==> src/rtl/can_packet_dispatcher.sv <==
// can_packet_dispatcher
//   Moves host packets to NUM_NODES CAN controllers and gathers their received
//   packets back into one stream.
//   - Input side: IN_DEPTH FIFO. Each non-empty cycle, one requesting node is
//     granted round-robin. The grant loads the FIFO head and the node's
//     programmed ID into that node's tx registers.
//   - Retransmit: each failed attempt forces tx_id to 0 (highest CAN priority).
//     After MAX_RETRY retries the packet is dropped and counted.
//   - rx_id pairs every node with a partner node's tx_id (neighbour or ring).
//   - Output side: one pending register per node. These are drained
//     round-robin into an OUT_DEPTH FIFO. Overwriting an undrained pending
//     packet counts as a loss.
// Ports:
//   clock, reset               clock, synchronous active-high reset
//   cfg_we/cfg_idx/cfg_id      ID table write
//   in_valid/in_ready/in_data  host packet input handshake
//   data_in_req, retransmit    per-node load request / failed-transmit report
//   tx_valid/tx_packet/tx_id   per-node loaded packet and transmit ID
//   rx_id                      per-node expected receive ID
//   data_out_req/rx_packet     per-node received packet strobe and data
//   out_valid/out_ready/out_data/out_node  collected packet output handshake
//   lost_count, drop_count     saturating loss / drop counters
module can_packet_dispatcher #(
    parameter int NUM_NODES = 4,
    parameter int DATA_SIZE = 64,
    parameter int ID_SIZE   = 11,
    parameter int IN_DEPTH  = 8,
    parameter int OUT_DEPTH = 8,
    parameter int MAX_RETRY = 3,
    parameter int PAIR_MODE = 0
) (
    input  logic                           clock,
    input  logic                           reset,
    input  logic                           cfg_we,
    input  logic [$clog2(NUM_NODES)-1:0]   cfg_idx,
    input  logic [ID_SIZE-1:0]             cfg_id,
    input  logic                           in_valid,
    output logic                           in_ready,
    input  logic [DATA_SIZE-1:0]           in_data,
    input  logic [NUM_NODES-1:0]           data_in_req,
    input  logic [NUM_NODES-1:0]           retransmit,
    output logic [NUM_NODES-1:0]           tx_valid,
    output logic [NUM_NODES*DATA_SIZE-1:0] tx_packet,
    output logic [NUM_NODES*ID_SIZE-1:0]   tx_id,
    output logic [NUM_NODES*ID_SIZE-1:0]   rx_id,
    input  logic [NUM_NODES-1:0]           data_out_req,
    input  logic [NUM_NODES*DATA_SIZE-1:0] rx_packet,
    output logic                           out_valid,
    input  logic                           out_ready,
    output logic [DATA_SIZE-1:0]           out_data,
    output logic [$clog2(NUM_NODES)-1:0]   out_node,
    output logic [15:0]                    lost_count,
    output logic [15:0]                    drop_count
);

    localparam int unsigned NW  = $clog2(NUM_NODES);
    localparam int unsigned IAW = $clog2(IN_DEPTH);
    localparam int unsigned OAW = $clog2(OUT_DEPTH);
    localparam int unsigned RW  = (MAX_RETRY < 1) ? 1 : $clog2(MAX_RETRY + 1);

    // Round-robin successor; works for non-power-of-two node counts too.
    function automatic logic [NW-1:0] next_ptr(input logic [NW-1:0] p);
        return NW'((int'(p) + 1) % NUM_NODES);
    endfunction

    // Adds several events in one cycle and clamps at 16'hFFFF.
    function automatic logic [15:0] sat_add(input logic [15:0] a, input int unsigned b);
        logic [16:0] s;
        s = {1'b0, a} + 17'(b);
        return s[16] ? 16'hFFFF : s[15:0];
    endfunction

    // ------------------------------------------------------------------
    // Input FIFO. The extra pointer bit tells full apart from empty.
    // ------------------------------------------------------------------
    logic [DATA_SIZE-1:0] in_mem [IN_DEPTH];
    logic [IAW:0]         in_wr_ptr;
    logic [IAW:0]         in_rd_ptr;
    logic                 in_empty;
    logic                 in_full;
    logic                 in_push;
    logic                 grant_hit;
    logic [NW-1:0]        grant_idx;
    logic [NW-1:0]        grant_cand;
    logic [NW-1:0]        rr_in_ptr;
    logic [NUM_NODES-1:0] eligible;

    assign in_empty = (in_wr_ptr == in_rd_ptr);
    assign in_full  = (in_wr_ptr[IAW] != in_rd_ptr[IAW]) &&
                      (in_wr_ptr[IAW-1:0] == in_rd_ptr[IAW-1:0]);
    assign in_ready = !in_full;
    assign in_push  = in_valid && !in_full;

    always_ff @(posedge clock) begin
        if (reset) begin
            in_wr_ptr <= '0;
            in_rd_ptr <= '0;
        end else begin
            if (in_push) begin
                in_mem[in_wr_ptr[IAW-1:0]] <= in_data;
                in_wr_ptr                  <= in_wr_ptr + 1'b1;
            end
            if (grant_hit) begin
                in_rd_ptr <= in_rd_ptr + 1'b1;
            end
        end
    end

    // A node reporting a failed transmission is not eligible for a new packet.
    assign eligible = data_in_req & ~retransmit;

    // First eligible node at or after rr_in_ptr. Only the registered FIFO
    // state is used, so there is no bypass from in_data.
    always_comb begin
        grant_hit  = 1'b0;
        grant_idx  = '0;
        grant_cand = '0;
        for (int k = 0; k < NUM_NODES; k++) begin
            grant_cand = NW'((int'(rr_in_ptr) + k) % NUM_NODES);
            if (!in_empty && !grant_hit && eligible[grant_cand]) begin
                grant_hit = 1'b1;
                grant_idx = grant_cand;
            end
        end
    end

    // ------------------------------------------------------------------
    // Per-node transmit state, ID table and retry handling
    // ------------------------------------------------------------------
    logic [DATA_SIZE-1:0] tx_pkt_q [NUM_NODES];
    logic [ID_SIZE-1:0]   tx_id_q  [NUM_NODES];
    logic [ID_SIZE-1:0]   id_table [NUM_NODES];
    logic [RW-1:0]        retry_q  [NUM_NODES];
    logic [NUM_NODES-1:0] drop_evt;

    // Retry budget exhausted: this retransmit drops the packet.
    always_comb begin
        drop_evt = '0;
        for (int i = 0; i < NUM_NODES; i++) begin
            drop_evt[i] = retransmit[i] && tx_valid[i] && (retry_q[i] >= RW'(MAX_RETRY));
        end
    end

    always_ff @(posedge clock) begin
        if (reset) begin
            tx_valid   <= '0;
            rr_in_ptr  <= '0;
            drop_count <= '0;
            for (int i = 0; i < NUM_NODES; i++) begin
                tx_pkt_q[i] <= '0;
                tx_id_q[i]  <= '0;
                id_table[i] <= '0;
                retry_q[i]  <= '0;
            end
        end else begin
            for (int i = 0; i < NUM_NODES; i++) begin
                if (retransmit[i] && tx_valid[i]) begin
                    if (drop_evt[i]) begin
                        tx_valid[i] <= 1'b0;
                        retry_q[i]  <= '0;
                    end else begin
                        retry_q[i] <= retry_q[i] + 1'b1;
                        tx_id_q[i] <= '0;
                    end
                end
            end
            // The grant never targets a retransmitting node, so it cannot
            // collide with the retry update above.
            if (grant_hit) begin
                tx_pkt_q[grant_idx] <= in_mem[in_rd_ptr[IAW-1:0]];
                tx_id_q[grant_idx]  <= id_table[grant_idx];
                tx_valid[grant_idx] <= 1'b1;
                retry_q[grant_idx]  <= '0;
                rr_in_ptr           <= next_ptr(grant_idx);
            end
            // The grant above reads the table before this write lands.
            if (cfg_we) begin
                id_table[cfg_idx] <= cfg_id;
            end
            drop_count <= sat_add(drop_count, $countones(drop_evt));
        end
    end

    // Flatten per-node registers and pair receive IDs.
    for (genvar g = 0; g < NUM_NODES; g++) begin : g_node
        localparam int PARTNER = (PAIR_MODE != 0) ? ((g + NUM_NODES - 1) % NUM_NODES)
                                                  : (((g ^ 1) < NUM_NODES) ? (g ^ 1) : g);
        assign tx_packet[g*DATA_SIZE +: DATA_SIZE] = tx_pkt_q[g];
        assign tx_id[g*ID_SIZE +: ID_SIZE]         = tx_id_q[g];
        assign rx_id[g*ID_SIZE +: ID_SIZE]         = tx_id_q[PARTNER];
    end

    // ------------------------------------------------------------------
    // Receive collection: pending registers drained round-robin
    // ------------------------------------------------------------------
    logic [NUM_NODES-1:0] pend;
    logic [DATA_SIZE-1:0] pend_data [NUM_NODES];
    logic [NW-1:0]        rr_out_ptr;
    logic                 drain_hit;
    logic [NW-1:0]        drain_idx;
    logic [NW-1:0]        drain_cand;
    logic [NUM_NODES-1:0] lost_evt;
    logic                 out_empty;
    logic                 out_full;

    always_comb begin
        drain_hit  = 1'b0;
        drain_idx  = '0;
        drain_cand = '0;
        for (int k = 0; k < NUM_NODES; k++) begin
            drain_cand = NW'((int'(rr_out_ptr) + k) % NUM_NODES);
            if (!out_full && !drain_hit && pend[drain_cand]) begin
                drain_hit = 1'b1;
                drain_idx = drain_cand;
            end
        end
    end

    // New data over an undrained pending packet loses the old packet.
    always_comb begin
        lost_evt = '0;
        for (int i = 0; i < NUM_NODES; i++) begin
            lost_evt[i] = data_out_req[i] && pend[i] && !(drain_hit && (drain_idx == NW'(i)));
        end
    end

    always_ff @(posedge clock) begin
        if (reset) begin
            pend       <= '0;
            rr_out_ptr <= '0;
            lost_count <= '0;
            for (int i = 0; i < NUM_NODES; i++) begin
                pend_data[i] <= '0;
            end
        end else begin
            for (int i = 0; i < NUM_NODES; i++) begin
                if (data_out_req[i]) begin
                    pend_data[i] <= rx_packet[i*DATA_SIZE +: DATA_SIZE];
                    pend[i]      <= 1'b1;
                end else if (drain_hit && (drain_idx == NW'(i))) begin
                    pend[i] <= 1'b0;
                end
            end
            if (drain_hit) begin
                rr_out_ptr <= next_ptr(drain_idx);
            end
            lost_count <= sat_add(lost_count, $countones(lost_evt));
        end
    end

    // ------------------------------------------------------------------
    // Output FIFO
    // ------------------------------------------------------------------
    logic [DATA_SIZE-1:0] out_mem      [OUT_DEPTH];
    logic [NW-1:0]        out_node_mem [OUT_DEPTH];
    logic [OAW:0]         out_wr_ptr;
    logic [OAW:0]         out_rd_ptr;

    assign out_empty = (out_wr_ptr == out_rd_ptr);
    assign out_full  = (out_wr_ptr[OAW] != out_rd_ptr[OAW]) &&
                       (out_wr_ptr[OAW-1:0] == out_rd_ptr[OAW-1:0]);
    assign out_valid = !out_empty;
    // Gate the head so the outputs read 0 while the FIFO is empty.
    assign out_data  = out_valid ? out_mem[out_rd_ptr[OAW-1:0]] : '0;
    assign out_node  = out_valid ? out_node_mem[out_rd_ptr[OAW-1:0]] : '0;

    always_ff @(posedge clock) begin
        if (reset) begin
            out_wr_ptr <= '0;
            out_rd_ptr <= '0;
        end else begin
            if (drain_hit) begin
                out_mem[out_wr_ptr[OAW-1:0]]      <= pend_data[drain_idx];
                out_node_mem[out_wr_ptr[OAW-1:0]] <= drain_idx;
                out_wr_ptr                        <= out_wr_ptr + 1'b1;
            end
            if (out_valid && out_ready) begin
                out_rd_ptr <= out_rd_ptr + 1'b1;
            end
        end
    end

endmodule

==> config.mk <==
export PLATFORM = ihp-sg13g2
export DESIGN_NAME = can_packet_dispatcher
export DESIGN_NICKNAME = d
export VERILOG_FILES = /design/src/rtl/can_packet_dispatcher.sv
export SDC_FILE = /design/constraint.sdc
export NUM_CORES = 2
export LEC_CHECK = 0
export BUFFER_PORTS_ARGS = -buffer_cell sg13g2_buf_2
export CORE_MARGIN = 20
export CORE_UTILIZATION = 63
export DETAILED_ROUTE_END_ITERATION = 6
export HOLD_SLACK_MARGIN = 0.1
export PLACE_DENSITY = 0.87
export SYNTH_ARGS = -nofsm -noshare
export SYNTH_HDL_FRONTEND = slang
export SYNTH_SLANG_ARGS = --single-unit
export TNS_END_PERCENT = 5
==> constraint.sdc <==
create_clock -name clock -period 6.1 [get_ports clock]
set_clock_uncertainty 0.15 [all_clocks]
set_input_delay 1.22 -clock clock [delete_from_list [all_inputs] [get_ports clock]]
set_output_delay 1.22 -clock clock [all_outputs]
set_load 0.02 [all_outputs]
==> impl_metrics.csv <==
group,metric,value,unit
outcome,status,"finished with violations",
outcome,violations,"fanout limit",
floorplan,die_x,518,um
detailed_routing,wl_per_cell,35.6,um
floorplan,tapCellCount,0,
floorplan,rows,125,
power,ir_drop,4.04,mV
power,p_clk_frac,0.286,
sta,worst_slew_pin_slew,1.29,ns
setup_path,cpMaxStageDelayCell,"buf_1",
synthesis,yosysTopAreaCellShare,0.584,
setup_path,setup.worst_path.class,"flop to primary output",
floorplan,initial_core_util,0.638,
global_route,grt_pass1_vias,57100,
synthesis,syn_area,144000,um^2
layout,drive_above_1_share,0.123,
synthesis,synth.ff_latch_count,1714,
sta,setup_viol,0,
sta,maxSlewViolCount,0,
clocking,clkTransAtPathRegs,0.03,ns
floorplan,dieHeight,518,um
clocking,cts_max_level,5,
sta,fin_crit_sh,0.659,
synthesis,yosysMostFrequentCell,"dfrbpq_1",
layout,final_nets,9261,
setup_path,end_kind,"primary output",
setup_path,critical_path.cell_chain,"buf_1, buf_1, buf_1, mux4_1, nor2b_1, a21oi_1, nor2_1, buf_2",
power,p_per_area,200,nW/um^2
clocking,clockBufferDepth,4,
power,pwr-share-seq,0.536,
clocking,cts_made_buffers,264,
sta,relSlewSlack,0.486,
placement,dp_hpwl,237,mm
detailed_routing,via_count,55400,
layout,fillerInstances,7870,
synthesis,ys.flop_type,"dfrbpq_1",
global_route,gr-usage-all-layers,0.147,
clocking,tritoncts,"built",
placement,dpl_worst_slack,1.91,ns
sta,report.final.hold_viol_count,0,
synthesis,yosysUniqueCellTypes,41,
clocking,insertion_delay,0.44,ns
clocking,root_buffer,"buf_16",
sta,setup_tns,0,ns
sta,max_freq,0.249,GHz
global_route,grt_max_degree,17,
power,swShare,0.207,
setup_path,worst_ep_required_time,4.73,ns
detailed_routing,ant_nets,0,
detailed_routing,drt-total-wl,318,mm
clocking,ctsHoldBuffers,0,
placement,io_buffers,797,
setup_path,startpoint_type,"flop",
placement,placed_area,161000,um^2
floorplan,dieArea,268000,um^2
power,power_frac_comb,0.178,
sta,finalCriticalPeriod,4.02,ns
run,maxCapViolations,0,
synthesis,yosys.area.top_type,"dfrbpq_1",
synthesis,synth_area_per_cell,22.9,um^2
power,p_int,27.5,mW
layout,area_delta_synth_final,20.6,%
synthesis,synthTopCellsByCount,"dfrbpq_1 (1,714), mux2_1 (1,124), nand2_1 (619), buf_1 (501), a21oi_1 (420)",
global_route,overflow,0,
layout,fin_area,173000,um^2
synthesis,yosysWarnings,1,
floorplan,num_io_pins,798,
synthesis,synthCells,6283,
sta,drv_fanout,2,
synthesis,synth_area_leaders,"dfrbpq_1 (58%), mux2_1 (14%), mux4_1 (8.6%), nand2_1 (3.1%), a21oi_1 (2.7%)",
detailed_routing,first_pass_iters,5,
setup_path,critPathMaxFanout,8,
sta,fin_ws,2.08,ns
clocking,cts_resized,0,
detailed_routing,viasPerCell,6.21,
power,p_leak,4640,nW
detailed_routing,drc,0,
floorplan,core,225000,um^2
worst_hold_path,min_path_type,"flop to flop",
setup_path,crit_top_cell,"buf_1",
detailed_routing,drt_first_iter_violations,3573,
clocking,cts_sinks,1714,
layout,final_cells,8921,
setup_path,slowest_delay,0.45,ns
placement,dp.cells,8645,
global_route,antenna_found_initial,2,
setup_path,cp.arrival,2.65,ns
clocking,post-cts-setup-buffer-count,0,
global_route,grt_first_pass_wirelength,462,mm
sta,rsz0062_at_grt,"no",
power,p_sw,7.17,mW
synthesis,synth_seq_area_share,0.584,
placement,gp_congestion,0.551,
## sequential cells by signal (all words and copies together), names as in the netlist, 4 cells and up, named ones only
name / count
drop_count: 16
id_table: 44
in_mem: 512
in_rd_ptr: 4
in_wr_ptr: 4
lost_count: 16
out_mem: 512
out_node_mem: 16
out_rd_ptr: 4
out_wr_ptr: 4
pend: 4
pend_data: 256
retry_q: 8
tx_id_q: 44
tx_pkt_q: 256
tx_valid: 4
## cells by family after synthesis
family                    Yosys count  share of synthesized area
AOI/OAI and AO/OA                 717                     0.0470
xor gates and xnor gates           50                    0.00505
buffers and inverters             882                     0.0529
DFF                              1714                      0.584
muxes                            1448                      0.228
other                               1                  0.0000505
and+or+nand+nor                  1471                     0.0832
## metal layers
metal	wire length, um	vias to the layer above	track usage
Metal5	784	-	0.000973
Metal4	15900	31	0.0107
Metal3	130000	1935	0.218
Metal2	171000	26500	0.374
Metal1	-	27000	-
## final timing paths
check,startpoint,endpoint,slack [ns],depth (start not counted)
worst min-delay path,id_table[1][4],tx_id_q[1][4],0.13,2
worst max register to register,out_wr_ptr[1],out_mem[4][31],2.60,7
worst min register to register,id_table[1][4],tx_id_q[1][4],0.13,2
worst max-delay path,flop,out_data[21],2.08,8
## layout by cell type (no fill, tap or decap), drive strengths merged
| cell type | n |
|---|---|
| a21oi | 424 |
| a22oi | 86 |
| dfrbpq | 1714 |
| nand2b | 266 |
| and4 | 8 |
| nor2 | 292 |
| mux4 | 324 |
| nand3 | 38 |
| nor2b | 100 |
| a221oi | 10 |
| and2 | 21 |
| nor4 | 12 |
| xnor2 | 21 |
| inv | 142 |
| xor2 | 29 |
| and3 | 7 |
| nand4 | 27 |
| a21o | 5 |
| or2 | 8 |
| nor3 | 58 |
| mux2 | 1124 |
| o21ai | 192 |
| nand3b | 5 |
| or4 | 6 |
| antennanp | 2 |
| or3 | 2 |
| tiehi | 1714 |
| buf | 1663 |
| nand2 | 621 |
## area by class of cell
class                      instances  area [um^2]  area share
antenna                            2         10.9   0.0000628
clock buffer                     274        12400      0.0717
inverter                         142          773     0.00446
multi-input combinational       3686        52200       0.301
sequential                      1714        84000       0.484
tie                             1714        12400      0.0718
timing repair buffer            1389        11500      0.0665
## critical path: cells and delay by family, from the launching register on
| kind | cells | cell delay [ns] |
|---|---|---|
| AOI/OAI and AO/OA | 1 | 0.05 |
| buffers and inverters | 4 | 1.28 |
| DFF | 1 | 0.38 |
| muxes | 1 | 0.27 |
| and+or+nand+nor | 2 | 0.23 |
## per-stage QoR
stage               hold WS [ns]  total power [mW]   util
floorplan                  0.110              22.9      -
global placement           0.121              24.5  0.714
detailed placement         0.127              24.7  0.714
CTS                        0.111              34.6  0.769
global route               0.134              35.5  0.769
finish                     0.129              34.6  0.769
## power groups by stage
stage | Sequential, mW | Combinational, mW | Clock (mW)
after floorplan | 18.5 | 4.45 | 0
after global placement | 18.6 | 5.91 | 0
after detailed placement | 18.6 | 6.04 | 0
after CTS | 18.6 | 6.15 | 9.86
after global routing | 18.7 | 6.58 | 10.3
final | 18.6 | 6.17 | 9.90
Power figures use the tool's default switching activity.
